File: config.mk
export PLATFORM = ihp-sg13g2
export DESIGN_NAME = multicycle_controller
export DESIGN_NICKNAME = d
export VERILOG_FILES = /design/src/rtl/multicycle_controller.sv
export SDC_FILE = /design/constraint.sdc
export NUM_CORES = 1
export LEC_CHECK = 0
export BUFFER_PORTS_ARGS = -buffer_cell sg13g2_buf_4
export CAP_MARGIN = 20
export CORE_AREA = 18 18 81 84
export CTS_BUF_LIST = sg13g2_buf_16
export CTS_CLUSTER_SIZE = 5
export DETAILED_ROUTE_END_ITERATION = 8
export DIE_AREA = 0 0 99 102
export PLACE_DENSITY_LB_ADDON = 0.08
export SLEW_MARGIN = 40
export SYNTH_ARGS = -nofsm -noshare
export SYNTH_HDL_FRONTEND = slang
export SYNTH_SLANG_ARGS = --single-unit
File: constraint.sdc
create_clock -name clk -period 1 [get_ports clk]
set_input_delay 0.05 -clock clk [delete_from_list [all_inputs] [get_ports clk]]
set_output_delay 0.05 -clock clk [all_outputs]
set_load 0.05 [all_outputs]
File: src/rtl/multicycle_controller.sv
`default_nettype none
// ============================================================================
// Module   : multicycle_controller
// Purpose  : Control FSM for the multi-cycle RV32I core (shared ALU, unified
//            memory port). Optional jal support with macro MCCTRL_JAL_EN.
// Revision : 1.0  initial release
// ============================================================================
module multicycle_controller #(
    parameter logic [3:0] RESET_STATE = 4'd0
) (
    input  logic       clk,
    input  logic       rst,
    input  logic [6:0] opcode,
    input  logic [2:0] funct3,
    input  logic       funct7_5,
    input  logic       zero_flag,
    input  logic       sign_flag,
    input  logic       mem_ready,
    output logic       mem_read,
    output logic       mem_write,
    output logic       adr_src,
    output logic       ir_write,
    output logic       pc_write,
    output logic       reg_write,
    output logic [1:0] result_src,
    output logic [1:0] alu_src_a,
    output logic [1:0] alu_src_b,
    output logic [2:0] alu_control,
    output logic [1:0] imm_src,
    output logic       illegal_op,
    output logic [3:0] state_dbg
);

    localparam logic [3:0] S_FETCH    = 4'd0;
    localparam logic [3:0] S_DECODE   = 4'd1;
    localparam logic [3:0] S_MEMADR   = 4'd2;
    localparam logic [3:0] S_MEMREAD  = 4'd3;
    localparam logic [3:0] S_MEMWB    = 4'd4;
    localparam logic [3:0] S_MEMWRITE = 4'd5;
    localparam logic [3:0] S_EXECR    = 4'd6;
    localparam logic [3:0] S_EXECI    = 4'd7;
    localparam logic [3:0] S_ALUWB    = 4'd8;
    localparam logic [3:0] S_BRANCH   = 4'd9;
    localparam logic [3:0] S_JAL      = 4'd10;

    localparam logic [6:0] OP_LW  = 7'b0000011;
    localparam logic [6:0] OP_SW  = 7'b0100011;
    localparam logic [6:0] OP_R   = 7'b0110011;
    localparam logic [6:0] OP_I   = 7'b0010011;
    localparam logic [6:0] OP_BR  = 7'b1100011;
    localparam logic [6:0] OP_JAL = 7'b1101111;

    logic [3:0] state_q;
    logic [3:0] state_d;
    logic [2:0] w_alu_dec;
    logic [1:0] w_imm_dec;
    logic       w_br_take;

    always_ff @(posedge clk) begin
        if (rst) begin
            state_q <= RESET_STATE;
        end else begin
            state_q <= state_d;
        end
    end

    always_comb begin
        state_d = S_FETCH;
        case (state_q)
            S_FETCH:    state_d = mem_ready ? S_DECODE : S_FETCH;
            S_DECODE: begin
                case (opcode)
                    OP_LW, OP_SW: state_d = S_MEMADR;
                    OP_R:         state_d = S_EXECR;
                    OP_I:         state_d = S_EXECI;
                    OP_BR:        state_d = S_BRANCH;
`ifdef MCCTRL_JAL_EN
                    OP_JAL:       state_d = S_JAL;
`endif
                    default:      state_d = S_FETCH;
                endcase
            end
            S_MEMADR:   state_d = (opcode == OP_SW) ? S_MEMWRITE : S_MEMREAD;
            S_MEMREAD:  state_d = mem_ready ? S_MEMWB : S_MEMREAD;
            S_MEMWB:    state_d = S_FETCH;
            S_MEMWRITE: state_d = mem_ready ? S_FETCH : S_MEMWRITE;
            S_EXECR:    state_d = S_ALUWB;
            S_EXECI:    state_d = S_ALUWB;
            S_ALUWB:    state_d = S_FETCH;
            S_BRANCH:   state_d = S_FETCH;
`ifdef MCCTRL_JAL_EN
            S_JAL:      state_d = S_ALUWB;
`endif
            default:    state_d = S_FETCH;
        endcase
    end

    // Only subtract for R-type funct7[5]; I-type never encodes a subtract.
    always_comb begin
        case (funct3)
            3'b000:         w_alu_dec = (opcode[5] & funct7_5) ? 3'b010 : 3'b000;
            3'b010, 3'b011: w_alu_dec = 3'b000;
            default:        w_alu_dec = funct3;
        endcase
    end

    always_comb begin
        case (opcode)
            OP_SW:   w_imm_dec = 2'b01;
            OP_BR:   w_imm_dec = 2'b10;
            OP_JAL:  w_imm_dec = 2'b11;
            default: w_imm_dec = 2'b00;
        endcase
    end

    always_comb begin
        case (funct3)
            3'b000:  w_br_take = zero_flag;
            3'b001:  w_br_take = ~zero_flag;
            3'b100:  w_br_take = sign_flag;
            default: w_br_take = 1'b0;
        endcase
    end

    always_comb begin
        mem_read    = 1'b0;
        mem_write   = 1'b0;
        adr_src     = 1'b0;
        ir_write    = 1'b0;
        pc_write    = 1'b0;
        reg_write   = 1'b0;
        result_src  = 2'b00;
        alu_src_a   = 2'b00;
        alu_src_b   = 2'b00;
        alu_control = 3'b000;
        imm_src     = 2'b00;
        illegal_op  = 1'b0;
        if (!rst) begin
            if (state_q <= S_JAL) begin
                imm_src = w_imm_dec;
            end
            case (state_q)
                S_FETCH: begin
                    mem_read   = 1'b1;
                    ir_write   = mem_ready;
                    pc_write   = mem_ready;
                    alu_src_b  = 2'b10;
                    result_src = 2'b10;
                end
                S_DECODE: begin
                    alu_src_a  = 2'b01;
                    alu_src_b  = 2'b01;
                    illegal_op = (state_d == S_FETCH);
                end
                S_MEMADR: begin
                    alu_src_a = 2'b10;
                    alu_src_b = 2'b01;
                end
                S_MEMREAD: begin
                    mem_read = 1'b1;
                    adr_src  = 1'b1;
                end
                S_MEMWB: begin
                    result_src = 2'b01;
                    reg_write  = 1'b1;
                end
                S_MEMWRITE: begin
                    mem_write = 1'b1;
                    adr_src   = 1'b1;
                end
                S_EXECR: begin
                    alu_src_a   = 2'b10;
                    alu_control = w_alu_dec;
                end
                S_EXECI: begin
                    alu_src_a   = 2'b10;
                    alu_src_b   = 2'b01;
                    alu_control = w_alu_dec;
                end
                S_ALUWB: begin
                    reg_write = 1'b1;
                end
                S_BRANCH: begin
                    alu_src_a   = 2'b10;
                    alu_control = 3'b010;
                    pc_write    = w_br_take;
                end
`ifdef MCCTRL_JAL_EN
                S_JAL: begin
                    alu_src_a = 2'b01;
                    alu_src_b = 2'b10;
                    pc_write  = 1'b1;
                end
`endif
                default: begin
                    imm_src = 2'b00;
                end
            endcase
        end
    end

    assign state_dbg = state_q;

endmodule
`default_nettype wire

File: ihp-sg13g2_excerpts/config.mk
# Some lines of ihp-sg13g2/config.mk
# A value set with ?= is a default, which the design's own settings replace.
export DONT_USE_CELLS += \
sg13g2_lgcp_1 \
sg13g2_sighold \
sg13g2_slgcp_1 \
sg13g2_dfrbp_2
export MIN_ROUTING_LAYER    ?= Metal2
export MAX_ROUTING_LAYER    ?= Metal5
File: ihp-sg13g2_excerpts/tech.lef
# Some lines of ihp-sg13g2/lef/sg13g2_tech.lef
LAYER Metal1
  TYPE ROUTING ;
  DIRECTION HORIZONTAL ;
  PITCH 0.42 ;
  WIDTH 0.16 ;
END Metal1
LAYER Metal2
  TYPE ROUTING ;
  DIRECTION VERTICAL ;
  PITCH 0.48 ;
  WIDTH 0.20 ;
END Metal2
LAYER Metal3
  TYPE ROUTING ;
  DIRECTION HORIZONTAL ;
  PITCH 0.42 ;
  WIDTH 0.20 ;
END Metal3
LAYER Metal4
  TYPE ROUTING ;
  DIRECTION VERTICAL ;
  PITCH 0.48 ;
  WIDTH 0.20 ;
END Metal4
LAYER Metal5
  TYPE ROUTING ;
  DIRECTION HORIZONTAL ;
  PITCH 0.42 ;
  WIDTH 0.20 ;
END Metal5
# Some lines of ihp-sg13g2/lef/sg13g2_stdcell.lef
SITE CoreSite
  CLASS CORE ;
  SIZE 0.48 BY 3.78 ;
END CoreSite
File: ihp-sg13g2_excerpts/setRC.tcl
# Some lines of ihp-sg13g2/setRC.tcl
# Resistance in kohm and capacitance in pF, per um of wire. Final timing uses extracted values instead.
set_layer_rc -layer Metal2 -resistance 2.53519E-03 -capacitance 1.69121E-04
set_layer_rc -layer Metal3 -resistance 1.54329E-03 -capacitance 1.82832E-04
set_layer_rc -layer Metal4 -resistance 6.31424E-04 -capacitance 1.66454E-04
set_layer_rc -layer Metal5 -resistance 6.84051E-04 -capacitance 8.57431E-05
set_wire_rc -signal -resistance 2.07259E-03 -capacitance 1.73072E-04
set_wire_rc -clock -resistance 2.48603E-03 -capacitance 1.44812E-04
File: ihp-sg13g2_excerpts/cells.lib
/* An excerpt, not the whole library; the values are those that the flow read. Cells: for some kinds
   of gate, the type with the most instances after synthesis (run 1). It also covers part of the
   worst setup path after synthesis (run 1). Delay tables are given for some arcs of that path, cut
   to the rows and columns near its slews and loads. Everything else is left out. */
/* ihp-sg13g2/lib/sg13g2_stdcell_typ_1p20V_25C.lib */
library (sg13g2_stdcell_typ_1p20V_25C) {
  delay_model : table_lookup;
  capacitive_load_unit (1,pf);
  leakage_power_unit : "1pW";
  time_unit : "1ns";
  voltage_unit : "1V";
  input_threshold_pct_fall : 50;
  input_threshold_pct_rise : 50;
  nom_temperature : 25;
  nom_voltage : 1.2;
  output_threshold_pct_fall : 50;
  output_threshold_pct_rise : 50;
  slew_lower_threshold_pct_fall : 20;
  slew_lower_threshold_pct_rise : 20;
  slew_upper_threshold_pct_fall : 80;
  slew_upper_threshold_pct_rise : 80;
  operating_conditions (sg13g2_stdcell_typ_1p20V_25C) {
    process : 1;
    temperature : 25;
    voltage : 1.2;
  }
  lu_table_template (TIMING_DELAY_7x7ds1) {
    variable_1 : input_net_transition;
    variable_2 : total_output_net_capacitance;
  }
  cell (sg13g2_buf_16) {
    area : 45.36;
    pin (X) {
      direction : "output";
      function : "A";
      timing () {
        related_pin : "A";
        timing_sense : positive_unate;
        timing_type : combinational;
        cell_rise (TIMING_DELAY_7x7ds1) {
          index_1 ("0.174, 0.3294");
          index_2 ("0.001, 0.3744, 0.624");
          values ( \
            "0.118026, 0.195208, 0.238981", \
            "0.153532, 0.234971, 0.278392" \
          );
        }
      }
    }
    pin (A) {
      direction : "input";
      capacitance : 0.0170499;
      rise_capacitance : 0.0173358;
      fall_capacitance : 0.016764;
    }
  }
  cell (sg13g2_dfrbpq_1) {
    area : 48.9888;
    pin (Q) {
      direction : "output";
      function : "IQ";
      timing () {
        related_pin : "CLK";
        timing_sense : non_unate;
        timing_type : rising_edge;
        cell_rise (TIMING_DELAY_7x7ds1) {
          index_1 ("0.0186, 0.0966");
          index_2 ("0.0648, 0.108");
          values ( \
            "0.336742, 0.456284", \
            "0.374646, 0.494267" \
          );
        }
      }
    }
    pin (CLK) {
      direction : "input";
      capacitance : 0.00276968;
      rise_capacitance : 0.00296935;
      fall_capacitance : 0.00253673;
    }
    pin (D) {
      direction : "input";
      capacitance : 0.00141962;
      rise_capacitance : 0.00140953;
      fall_capacitance : 0.00142972;
    }
    pin (RESET_B) {
      direction : "input";
      capacitance : 0.00508666;
      rise_capacitance : 0.00509659;
      fall_capacitance : 0.00507838;
    }
    ff (IQ,IQN) {
      clear : "RESET_B'";
      clocked_on : "CLK";
      next_state : "D";
    }
  }
  cell (sg13g2_nand2b_1) {
    area : 9.072;
    cell_leakage_power : 128.618;
    pin (Y) {
      direction : "output";
      function : "!(!A_N*B)";
    }
    pin (A_N) {
      direction : "input";
      capacitance : 0.00224218;
      rise_capacitance : 0.0022721;
      fall_capacitance : 0.00221226;
    }
    pin (B) {
      direction : "input";
      capacitance : 0.00302537;
      rise_capacitance : 0.00314371;
      fall_capacitance : 0.00290704;
    }
  }
  cell (sg13g2_nor2_1) {
    area : 7.2576;
    cell_leakage_power : 82.9235;
    pin (Y) {
      direction : "output";
      function : "!(A+B)";
      timing () {
        related_pin : "B";
        timing_sense : negative_unate;
        timing_type : combinational;
        cell_fall (TIMING_DELAY_7x7ds1) {
          index_1 ("0.0186, 0.0966");
          index_2 ("0.001, 0.0234");
          values ( \
            "0.0219387, 0.0737406", \
            "0.0431965, 0.119781" \
          );
        }
      }
    }
    pin (A) {
      direction : "input";
      capacitance : 0.00304068;
      rise_capacitance : 0.00301218;
      fall_capacitance : 0.00306918;
    }
    pin (B) {
      direction : "input";
      capacitance : 0.00291906;
      rise_capacitance : 0.00299277;
      fall_capacitance : 0.00284534;
    }
  }
  cell (sg13g2_nor2b_1) {
    area : 9.072;
    pin (Y) {
      direction : "output";
      function : "!(A+!B_N)";
      timing () {
        related_pin : "B_N";
        timing_sense : positive_unate;
        timing_type : combinational;
        cell_rise (TIMING_DELAY_7x7ds1) {
          index_1 ("0.0186, 0.0966");
          index_2 ("0.001, 0.0234, 0.039");
          values ( \
            "0.0718906, 0.203199, 0.292994", \
            "0.105429, 0.236985, 0.327056" \
          );
        }
      }
    }
    pin (A) {
      direction : "input";
      capacitance : 0.00292348;
      rise_capacitance : 0.00299738;
      fall_capacitance : 0.00284958;
    }
    pin (B_N) {
      direction : "input";
      capacitance : 0.00226593;
      rise_capacitance : 0.00229613;
      fall_capacitance : 0.00223574;
    }
  }
  cell (sg13g2_nor4_1) {
    area : 10.8864;
    pin (Y) {
      direction : "output";
      function : "!(A+B+C+D)";
      timing () {
        related_pin : "D";
        timing_sense : negative_unate;
        timing_type : combinational;
        cell_rise (TIMING_DELAY_7x7ds1) {
          index_1 ("0.0186, 0.0966");
          index_2 ("0.0234, 0.039, 0.0648");
          values ( \
            "0.340684, 0.524092, 0.827121", \
            "0.36616, 0.550425, 0.854404" \
          );
        }
      }
    }
    pin (A) {
      direction : "input";
      capacitance : 0.00298675;
      rise_capacitance : 0.0029524;
      fall_capacitance : 0.00302109;
    }
    pin (B) {
      direction : "input";
      capacitance : 0.003003;
      rise_capacitance : 0.00299387;
      fall_capacitance : 0.00301212;
    }
    pin (C) {
      direction : "input";
      capacitance : 0.00297233;
      rise_capacitance : 0.00298617;
      fall_capacitance : 0.00295848;
    }
    pin (D) {
      direction : "input";
      capacitance : 0.00283259;
      rise_capacitance : 0.00292446;
      fall_capacitance : 0.00274073;
    }
  }
  cell (sg13g2_o21ai_1) {
    area : 9.072;
    cell_leakage_power : 126.64;
    pin (Y) {
      direction : "output";
      function : "!((A1+A2)*B1)";
    }
    pin (A1) {
      direction : "input";
      capacitance : 0.00337155;
      rise_capacitance : 0.00346418;
      fall_capacitance : 0.00327892;
    }
    pin (A2) {
      direction : "input";
      capacitance : 0.0033406;
      rise_capacitance : 0.00352754;
      fall_capacitance : 0.00315366;
    }
    pin (B1) {
      direction : "input";
      capacitance : 0.00320963;
      rise_capacitance : 0.00329962;
      fall_capacitance : 0.00311964;
    }
  }
  cell (sg13g2_or2_1) {
    area : 9.072;
    pin (X) {
      direction : "output";
      function : "(A+B)";
      timing () {
        related_pin : "B";
        timing_sense : positive_unate;
        timing_type : combinational;
        cell_rise (TIMING_DELAY_7x7ds1) {
          index_1 ("0.0966, 0.174, 0.3294");
          index_2 ("0.001, 0.0234");
          values ( \
            "0.0863646, 0.152687", \
            "0.107793, 0.174958", \
            "0.137422, 0.208057" \
          );
        }
      }
    }
    pin (A) {
      direction : "input";
      capacitance : 0.00246875;
      rise_capacitance : 0.0024593;
      fall_capacitance : 0.00247819;
    }
    pin (B) {
      direction : "input";
      capacitance : 0.00229712;
      rise_capacitance : 0.00234896;
      fall_capacitance : 0.00224527;
    }
  }
}
# The excerpt's cells in the synthesized netlist (run 1)
[synth_cells_by_type] cell_type="nor2_1" count=12 area_um2=87.1
[synth_cells_by_type] cell_type="o21ai_1" count=9 area_um2=81.6
[synth_cells_by_type] cell_type="nand2b_1" count=7 area_um2=63.5
[synth_cells_by_type] cell_type="dfrbpq_1" count=4 area_um2=196.0
[synth_cells_by_type] cell_type="nor2b_1" count=4 area_um2=36.3
[synth_cells_by_type] cell_type="nor4_1" count=2 area_um2=21.8
[synth_cells_by_type] cell_type="or2_1" count=2 area_um2=18.1
[synth_cells_by_type] cell_type="buf_16" count=1 area_um2=45.4
[synth_cells_by_type] cell_type="types not in the excerpt (23)" count=55 area_um2=582.3
[synth_cells_by_type] cell_type="total" count=96 area_um2=1132.1

# Worst setup path after synthesis (run 1), arc by arc
# OpenSTA, ideal clock, no wires.
[synth_path_start] kind="register to output" launch_clk_at_ns=0.0000
[synth_path_arcs] cell_type="dfrbpq_1" arc="CLK -> Q" edges="rise -> rise" input_transition_ns=0.0000 fanout=4 load_cap_pF=0.0754 cell_delay_ns=0.3571
[synth_path_arcs] cell_type="buf_16" arc="A -> X" edges="rise -> rise" input_transition_ns=0.3117 fanout=10 load_cap_pF=0.0312 cell_delay_ns=0.1560
[synth_path_arcs] cell_type="nor2b_1" arc="B_N -> Y" edges="rise -> rise" input_transition_ns=0.0356 fanout=2 load_cap_pF=0.0055 cell_delay_ns=0.1057
[synth_path_arcs] cell_type="or2_1" arc="B -> X" edges="rise -> rise" input_transition_ns=0.0981 fanout=2 load_cap_pF=0.0060 cell_delay_ns=0.1016
[synth_path_arcs] cell_type="nor2_1" arc="B -> Y" edges="rise -> fall" input_transition_ns=0.0380 fanout=1 load_cap_pF=0.0027 cell_delay_ns=0.0317
[synth_path_arcs] cell_type="nor4_1" arc="D -> Y" edges="fall -> rise" input_transition_ns=0.0329 fanout=1 load_cap_pF=0.0500 cell_delay_ns=0.6582
[synth_path_end] arrival_ns=1.4104 required_ns=0.9500 slack_ns=-0.4604

==> results of run 1 <==
area by class of cell:
type / instances / share of cell area
multi-input cells: 82 / 0.439
tie cells: 4 / 0.0147
inverters: 4 / 0.0110
flip-flops and latches: 4 / 0.103
clock buffers: 3 / 0.0691
repair buffers: 53 / 0.363
Yosys cell counts (2+ instances only):
library cell / number / area share
nor2_1: 12 / 0.077
o21ai_1: 9 / 0.072
nand2b_1: 7 / 0.056
a21oi_1: 6 / 0.048
and2_1: 6 / 0.048
nand2_1: 5 / 0.032
nor3_1: 5 / 0.040
dfrbpq_1: 4 / 0.17
inv_1: 4 / 0.019
nand3b_1: 4 / 0.045
nor2b_1: 4 / 0.032
a21o_1: 2 / 0.022
a22oi_1: 2 / 0.019
and3_1: 2 / 0.022
buf_1: 2 / 0.013
nand3_1: 2 / 0.016
nor2b_2: 2 / 0.022
nor4_1: 2 / 0.019
nor4_2: 2 / 0.038
or2_1: 2 / 0.016
xnor2_1: 2 / 0.026
cell usage in the layout, fill, tap and decap left out:
cell	n
nor2b_1	3
nand4_1	1
a21o_2	1
a221oi_1	1
tiehi	4
nand2b_2	1
nand2_2	1
and2_1	6
buf_1	13
nand3_1	2
buf_8	5
nand2_1	5
a21oi_2	1
nor3_2	3
nand2b_1	7
or3_2	1
and3_1	2
buf_16	3
or2_1	2
a22oi_1	2
nor2b_2	3
buf_4	34
a21o_1	1
nand3b_1	4
inv_1	4
nor4_1	1
nor3_1	2
nor2_2	3
xnor2_1	2
a21oi_1	5
nor2_1	10
dfrbpq_2	4
o21ai_1	9
nor4_2	3
buf_2	1
layer usage:
| metal | part of all wire | wire, um | vias up | global-route usage |
|---|---|---|---|---|
| Metal2 | 0.56 | 1800 | 351 | 0.116 |
| Metal1 | - | - | 438 | - |
| Metal3 | 0.42 | 1360 | 16 | 0.0635 |
| Metal5 | 0 | 0 | - | 0 |
| Metal4 | 0.024 | 78 | 0 | 0 |
path summary, 6_finish.rpt:
kind                                endpoint  slack, ps  depth (start not counted)
worst max-delay path            alu_src_b[0]         40                          5
worst min-delay path            state_dbg[3]        100                          2
worst max register to register  state_dbg[2]        140                          5
worst min register to register  state_dbg[3]        370                          2
logic make-up (layout without fill, tap and decap cells):
group / count (synthesis) / count (layout) / share of synthesized area
simple gates: 60 / 60 / 0.519
compound gates: 20 / 20 / 0.175
buf+inv: 9 / 60 / 0.101
flops: 4 / 4 / 0.173
xor+xnor: 2 / 2 / 0.0256
other cells: 1 / 4 / 0.00641
metrics by stage:
stage               hold WS, ps  TNS (ps)   util
finish                      102         0  0.491
CTS                        96.4         0  0.458
floorplan                   131      -559      -
global placement            213         0  0.421
detailed placement          218         0  0.421
global route                113      -130  0.491
what timing repair did:
action	CTS	global route
resized for setup	3	11
pin swaps	0	9
hold buffers	0	0
cloned	0	0
setup buffers	0	8
endpoints found under the setup margin	1	6
report_power, final:
| group | switching [mW] | internal, mW |
|---|---|---|
| Sequential | 0.00231 | 0.222 |
| Clock | 0.0802 | 0.434 |
| Combinational | 0.0958 | 0.0854 |
critical path, stage by stage, from the launching register on:
cell and delay (ps):
dfrbpq_2 200, nor2b_2 150, or2_1 120, nor2_2 40, nor4_2 150, buf_8 130
==> out/metrics.cfg, run 1 <==
[cts]
h-tree-depth=1
clkSinkCount=4
clk_latency_ps=120
cts-root-buf=buf_16
cts_buffers=3
cts_tree=built
cts_buffer_depth=2
path_clk_slew_ps=20

[timing]
maxSlewHeadroom=0.929
hold_violations=0
drv_slew=0
fin_worst_skew_ps=0.107
max_freq_mhz=1040
layout_setup_ws_ps=39.7
finalSetupViolCount=0
drv_fanout=0
min_period_ps=960
worst_pin_slew_ps=179
finalCritPeriodShare=0.960
rsz0062_at_grt=yes

[detailed_routing]
drc=0
vias_per_cell=5.37
drt_wl_total_um=3240
final_antenna_net_count=0
vias=805
wl_per_cell_um=21.6
drt_iter0_markers=40
firstDrtPassIters=4

[job]
maxCapViolCount=0

[place]
dpl_cell_area_um2=1690
port_buffers=37
dp_slack_ps=107
finalWeightedCongestion=0.477
dp_hpwl_um=2690
dp_cells=139

[critical_path]
startpoint=state_dbg[0]
regToRegStartpoint=state_dbg[0]
cp_max_fo=6
critPathKind=flip-flop to output pin
cp-end-kind=output pin
start_kind=flip-flop
cp.required_ps=950
worstPathArrival_ps=910

[cells_and_area]
layout.nets=168
area_delta_synth_final_pct=74.0
fin_area_um2=1970
regArea_um2=203
layout-drive-gt1-share=0.427
fillers=252
finalNonFillerCells=150
largest_register_ffs=4
diodes=0
multiInputGateArea_um2=865

[synth]
ys_types=31
netlist_area_um2=1130
synth_flop_cell=dfrbpq_1
yosys_warnings=1
synth-seq-cells=4
ys_seq_area_frac=0.173
syn_inst=96
avgSynthCellArea_um2=11.8

[global_routing]
grt.overflow.total=0
grt_max_degree=9
grt_pass1_wl_um=4920
grt_pass1_vias=789
grtUsageTotal=0.0436
antenna_found_initial=0

[hold_path]
hp-class=input pin to flip-flop
min_from=rst

[power_and_ir_drop]
ir_worst_vdd_uv=6170
power_uw=920
p_per_area_nw_per_um2=467
power_leakage_nw=143

[floorplan]
die_w_um=99
ios=38
initial_core_util=0.282
die_h_um=102
die_area_um2=10100
tap_cells=0
design.core.area_um2=4010
rows=17

[run_status]
status=finished clean

(Power assumes the default switching activity.)
==> inputs of run 2 (changes only) <==
clock period = 0.84 ns   (was 1 ns; I/O delays follow)
==> out/metrics.cfg, run 2 (synthesized netlist as in run 1, its figures left out) <==
[floorplan]
die_area_um2=10100  ; unchanged
initial_core_util=0.282  ; unchanged
die_h_um=102  ; unchanged
design.core.area_um2=4010  ; unchanged
rows=17  ; unchanged
ios=38  ; unchanged
die_w_um=99  ; unchanged
tap_cells=0  ; unchanged

[cells_and_area]
layout-drive-gt1-share=0.535  ; was 0.427
largest_register_ffs=4  ; unchanged
fin_util=0.592  ; was 0.491
diodes=0  ; unchanged
mostFrequentLayoutCell=buf_8  ; was buf_4
regArea_um2=203  ; unchanged
area_delta_synth_final_pct=110  ; was 74.0%
layout.nets=190  ; was 168
multiInputGateArea_um2=905  ; was 865 um^2
fillers=245  ; was 252
layout_common_cells=buf_8 (22), buf_4 (21), buf_1 (20), buf_2 (12)  ; was buf_4 (34), buf_1 (13), nor2_1 (10), o21ai_1 (9), nand2b_1 (7)

[critical_path]
worstPathCellList=buf_1, or3_2, nor4_2, buf_2, buf_8  ; was nor2b_2, or2_1, nor2_2, nor4_2, buf_8
path_delay_family=simple AND/OR/NAND/NOR gates  ; unchanged
worstPathBufferInverterCount=3  ; was 1
start_kind=flip-flop  ; unchanged
r2r_setup_slack_ps=-90  ; was 140 ps
cp_max_fo=7  ; was 6
cpMaxStageDelayCell=dfrbpq_2  ; unchanged
worstPathArrival_ps=910  ; about the same
slowest_delay_ps=210  ; was 200 ps
cp-end-kind=output pin  ; unchanged
critPathKind=flip-flop to output pin  ; unchanged
cp.required_ps=800  ; was 950 ps

[detailed_routing]
vias=854  ; was 805
metal4_wirelength_um=128  ; was 78 um
firstDrtPassIters=4  ; unchanged
final_antenna_net_count=0  ; unchanged
drt_wl_total_um=3590  ; was 3240 um
drt_iter0_markers=20  ; was 40
drt-metal2-wl_um=2170  ; was 1800 um
route.metal3.wl_um=1290  ; was 1360 um
vias_per_cell=4.97  ; was 5.37
drc=0  ; unchanged
wl_per_cell_um=20.9  ; was 21.6 um

[cts]
h-tree-depth=1  ; unchanged
path_clk_slew_ps=20  ; about the same
clkSinkCount=4  ; unchanged
cts_buffers=3  ; unchanged
cts_buffer_depth=2  ; unchanged
cts-root-buf=buf_16  ; unchanged
cts_tree=built  ; unchanged
clk_latency_ps=110  ; was 120 ps

[global_routing]
grt.overflow.total=0  ; unchanged
grtUsageTotal=0.0493  ; was 0.0436
grt_pass1_wl_um=5490  ; was 4920 um
grt_max_degree=9  ; unchanged
grt_pass1_vias=900  ; was 789
antenna_found_initial=0  ; unchanged

[timing]
min_period_ps=948
drv_fanout=0  ; unchanged
finalCritPeriodShare=1.13
worst_pin_slew_ps=169  ; was 179 ps
finalSetupTns_ps=-1250  ; was 0 ps
layout_setup_ws_ps=-108  ; was 39.7 ps
drv_slew=0  ; unchanged
rsz0062_at_grt=yes  ; unchanged
fin_worst_skew_ps=0.108  ; was 0.107 ps
finalSetupViolCount=19  ; was 0
hold_violations=0  ; unchanged
maxSlewHeadroom=0.933  ; was 0.929
max_freq_mhz=1050

[place]
finalWeightedCongestion=0.469  ; was 0.477
port_buffers=37  ; unchanged
dp_hpwl_um=2700  ; was 2690 um
dp_slack_ps=4.39  ; was 107 ps

[power_and_ir_drop]
ir_worst_vdd_uv=14300  ; was 6170 uV
p_sw_uw=223  ; was 178 uW
intPower_uw=915  ; was 742 uW
p_seq_frac=0.234  ; was 0.244
p_clk_frac=0.537  ; was 0.559
comb_power_share=0.228  ; was 0.197
swShare=0.196  ; was 0.194
p_per_area_nw_per_um2=479  ; was 467 nW/um^2
power_leakage_nw=126  ; was 143 nW

[job]
maxCapViolCount=0  ; unchanged

[run_status]
status=finished, violations left  ; was finished clean
violations=negative setup slack

[hold_path]
hp-class=input pin to flip-flop  ; unchanged

## run 2: metal layers
| metal | global-route usage | part of all wire | up-vias |
|---|---|---|---|
| Metal5 | 0 | 0 | - |
| Metal4 | 0 | 0.036 | 0 |
| Metal3 | 0.0687 | 0.36 | 20 |
| Metal2 | 0.135 | 0.60 | 352 |
| Metal1 | - | - | 482 |
## run 2: metrics by stage
step | total power, mW | cell area (um^2) | cells | hold WS, ps
3_5_place_dp | 0.479 | 1840 | 149 | 234
2_1_floorplan | 0.379 | 1230 | 99 | 124
6_report | 1.14 | 2380 | 172 | 114
4_1_cts | 1.13 | 2230 | 166 | 112
5_1_grt | 1.17 | 2380 | 172 | 122
3_3_place_gp | 0.479 | 1840 | 149 | 232
## run 2: worst register-to-register path: cells and delay by family, from the launching register on
kind	cells	stage delay [ps]
simple gates	2	190
flops	1	210
buf+inv	3	270
compound gates	2	130
## run 2: path summary, 6_finish.rpt
path / from / end / depth (start not counted)
worst max-delay path: state_dbg[1] / ir_write / 5
worst min-delay path: mem_ready / state_dbg[1] / 2
worst max register to register: state_dbg[1] / state_dbg[2] / 7
worst min register to register: state_dbg[0] / state_dbg[1] / 3
## run 2: final cells by class
class,instances,share of cell area
Inverter,4,0.00993
Multi-Input combinational cell,82,0.381
Tie cell,4,0.0122
Timing Repair Buffer,75,0.454
Sequential cell,4,0.0856
Clock buffer,3,0.0573
## run 2: repair_timing
action                     4_1_cts  5_1_grt
gates resized for setup         27       15
hold buffers                     0        0
hold endpoints to repair         0        0
pin swaps                       18       10
setup endpoints to repair       17       22
setup buffers                   14        7
## run 2: power groups by stage
stage | logic [mW] | registers (mW) | clock network [mW]
final | 0.260 | 0.267 | 0.612
after global routing | 0.278 | 0.267 | 0.628
after CTS | 0.243 | 0.267 | 0.616
after detailed placement | 0.211 | 0.269 | 0
after global placement | 0.210 | 0.268 | 0
after floorplan | 0.105 | 0.274 | 0
==> inputs of run 3 (changes only) <==
==> constraint.sdc (replaced) <==
create_clock -name clk -period 0.84 [get_ports clk]
set_input_delay 0.168 -clock clk [delete_from_list [all_inputs] [get_ports clk]]
set_output_delay 0.168 -clock clk [all_outputs]
set_load 0.01 [all_outputs]
==> out/metrics.cfg, run 3 (synthesized netlist as in run 1, its figures left out) <==
[timing]
fin_worst_skew_ps=0.116  ; was 0.108 ps
finalSetupTns_ps=-2920  ; was -1250 ps
hold_violations=0  ; unchanged
whs_ps=240  ; was 114 ps
worst_pin_slew_ps=176  ; was 169 ps
rsz0062_at_grt=yes  ; unchanged
maxSlewHeadroom=0.930  ; was 0.933
drv_slew=0  ; unchanged
drv_fanout=0  ; unchanged
layout_setup_ws_ps=-233  ; was -108 ps
min_period_ps=1070  ; was 948 ps
finalSetupViolCount=21  ; was 19
max_freq_mhz=932  ; was 1050 MHz
finalCritPeriodShare=1.28  ; was 1.13

[critical_path]
worstPathCellList=or3_2, nor4_2, a21o_1, buf_4  ; was buf_1, or3_2, nor4_2, buf_2, buf_8
regToRegStartpoint=state_dbg[1]  ; unchanged
cpMaxStageDelayCell=dfrbpq_2  ; unchanged
critPathKind=flip-flop to output pin  ; unchanged
start_kind=flip-flop  ; unchanged
cp_max_fo=8  ; was 7
cp.required_ps=670  ; was 800 ps
r2r_cells=7  ; unchanged
r2r_setup_slack_ps=-60  ; was -90 ps
slowest_delay_ps=210  ; about the same
worstPathArrival_ps=910  ; about the same
cp-end-kind=output pin  ; unchanged
rr_endpoint=state_dbg[2]  ; unchanged

[floorplan]
die_w_um=99  ; unchanged
design.core.area_um2=4010  ; unchanged
die_area_um2=10100  ; unchanged
tap_cells=0  ; unchanged
initial_core_util=0.282  ; unchanged
ios=38  ; unchanged
rows=17  ; unchanged
die_h_um=102  ; unchanged

[global_routing]
grtUsageTotal=0.0496  ; was 0.0493
grt_pass1_vias=962  ; was 900
grt_max_degree=9  ; unchanged
grt.overflow.total=0  ; unchanged
grt_pass1_wl_um=5670  ; was 5490 um
antenna_found_initial=0  ; unchanged

[cts]
clkSinkCount=4  ; unchanged
h-tree-depth=1  ; unchanged
cts-root-buf=buf_16  ; unchanged
path_clk_slew_ps=20  ; about the same
clk_latency_ps=120  ; was 110 ps
cts_buffers=3  ; unchanged
cts_tree=built  ; unchanged
cts_buffer_depth=2  ; unchanged

[cells_and_area]
fillers=246  ; was 245
largest_register_ffs=4  ; unchanged
regArea_um2=203  ; unchanged
layout_common_cells=buf_1 (32), buf_4 (29), buf_8 (13), buf_2 (10), o21ai_1 (9)  ; was buf_8 (22), buf_4 (21), buf_1 (20), buf_2 (12)
mostFrequentLayoutCell=buf_1  ; was buf_8
layout.nets=200  ; was 190
area_delta_synth_final_pct=110  ; about the same
diodes=0  ; unchanged
multiInputGateArea_um2=893  ; was 905 um^2
finalNonFillerCells=182  ; was 172
layout-drive-gt1-share=0.462  ; was 0.535

[place]
finalWeightedCongestion=0.474  ; was 0.469
port_buffers=37  ; unchanged
dp_slack_ps=-105  ; was 4.39 ps
dp_cells=171  ; was 149
dp_hpwl_um=2870  ; was 2700 um

[detailed_routing]
firstDrtPassIters=4  ; unchanged
drt_wl_total_um=3510  ; was 3590 um
vias=875  ; was 854
wl_per_cell_um=19.3  ; was 20.9 um
drt_iter0_markers=15  ; was 20
drt-metal2-wl_um=2140  ; was 2170 um
vias_per_cell=4.81  ; was 4.97
drc=0  ; unchanged
final_antenna_net_count=0  ; unchanged
metal4_wirelength_um=55  ; was 128 um
route.metal3.wl_um=1320  ; was 1290 um

[hold_path]
min_to=state_dbg[1]  ; unchanged
worstHoldPathCells=2  ; unchanged
hp-class=input pin to flip-flop  ; unchanged
min_from=mem_ready  ; unchanged

[run_status]
violations=negative setup slack  ; unchanged
status=finished, violations left  ; unchanged

[job]
maxCapViolCount=0  ; unchanged

[power_and_ir_drop]
p_per_area_nw_per_um2=460  ; was 479 nW/um^2
power_leakage_nw=123  ; was 126 nW
power_mw=1.10  ; was 1.14 mW
ir_worst_vdd_uv=12600  ; was 14300 uV

run 3: changes by cell type in the layout (fill, tap and decap cells not counted), sizes merged:
cell  before  now
buf       78   88
run 3: critical path: cells and delay by family, from the launching register on:
kind | cells | cell delay, ps
buffers and inverters | 1 | 90
DFF | 1 | 210
and+or+nand+nor | 2 | 370
AOI/OAI and AO/OA | 1 | 110
run 3: how the worst max path moves through the flow:
stage / startpoint / end / slack (ps) / depth (start not counted)
after CTS: state_dbg[1] / alu_src_b[0] / -190 / 5
after global routing: state_dbg[1] / illegal_op / -290 / 7
after global placement: rst / pc_write / -110 / 5
after detailed placement: state_dbg[2] / alu_src_a[0] / -100 / 6
final: state_dbg[1] / pc_write / -230 / 4
after floorplan: state_dbg[1] / pc_write / -110 / 4
run 3: metrics by stage:
stage	util	instance area, um^2
floorplan	-	1170
global placement	0.477	1910
detailed placement	0.477	1910
CTS	0.562	2260
global route	0.594	2380
finish	0.594	2380
run 3: timing repair:
action                     in CTS  in global routing
setup buffers                   6                  7
setup endpoints to repair      21                 22
pin swaps                      12                 15
gates resized for setup        25                 20
hold buffers                    0                  0
run 3: power breakdown:
part | switching [mW] | internal, mW | total (mW)
registers | 0.00255 | 0.264 | 0.267
logic | 0.0864 | 0.126 | 0.213
clock network | 0.0987 | 0.517 | 0.616
total | 0.188 | 0.908 | 1.10
run 3: cell type report:
class,instances,share of cell area
flip-flops and latches,4,0.0854
multi-input cells,82,0.375
inverters,4,0.00991
repair buffers,85,0.460
tie cells,4,0.0122
clock buffers,3,0.0572
run 3: routing by layer:
| metal | vias up | global-route usage | share of wire |
|---|---|---|---|
| Metal1 | 502 | - | - |
| Metal2 | 363 | 0.134 | 0.61 |
| Metal3 | 10 | 0.0695 | 0.38 |
| Metal4 | 0 | 0.00188 | 0.016 |
| Metal5 | - | 0 | 0 |
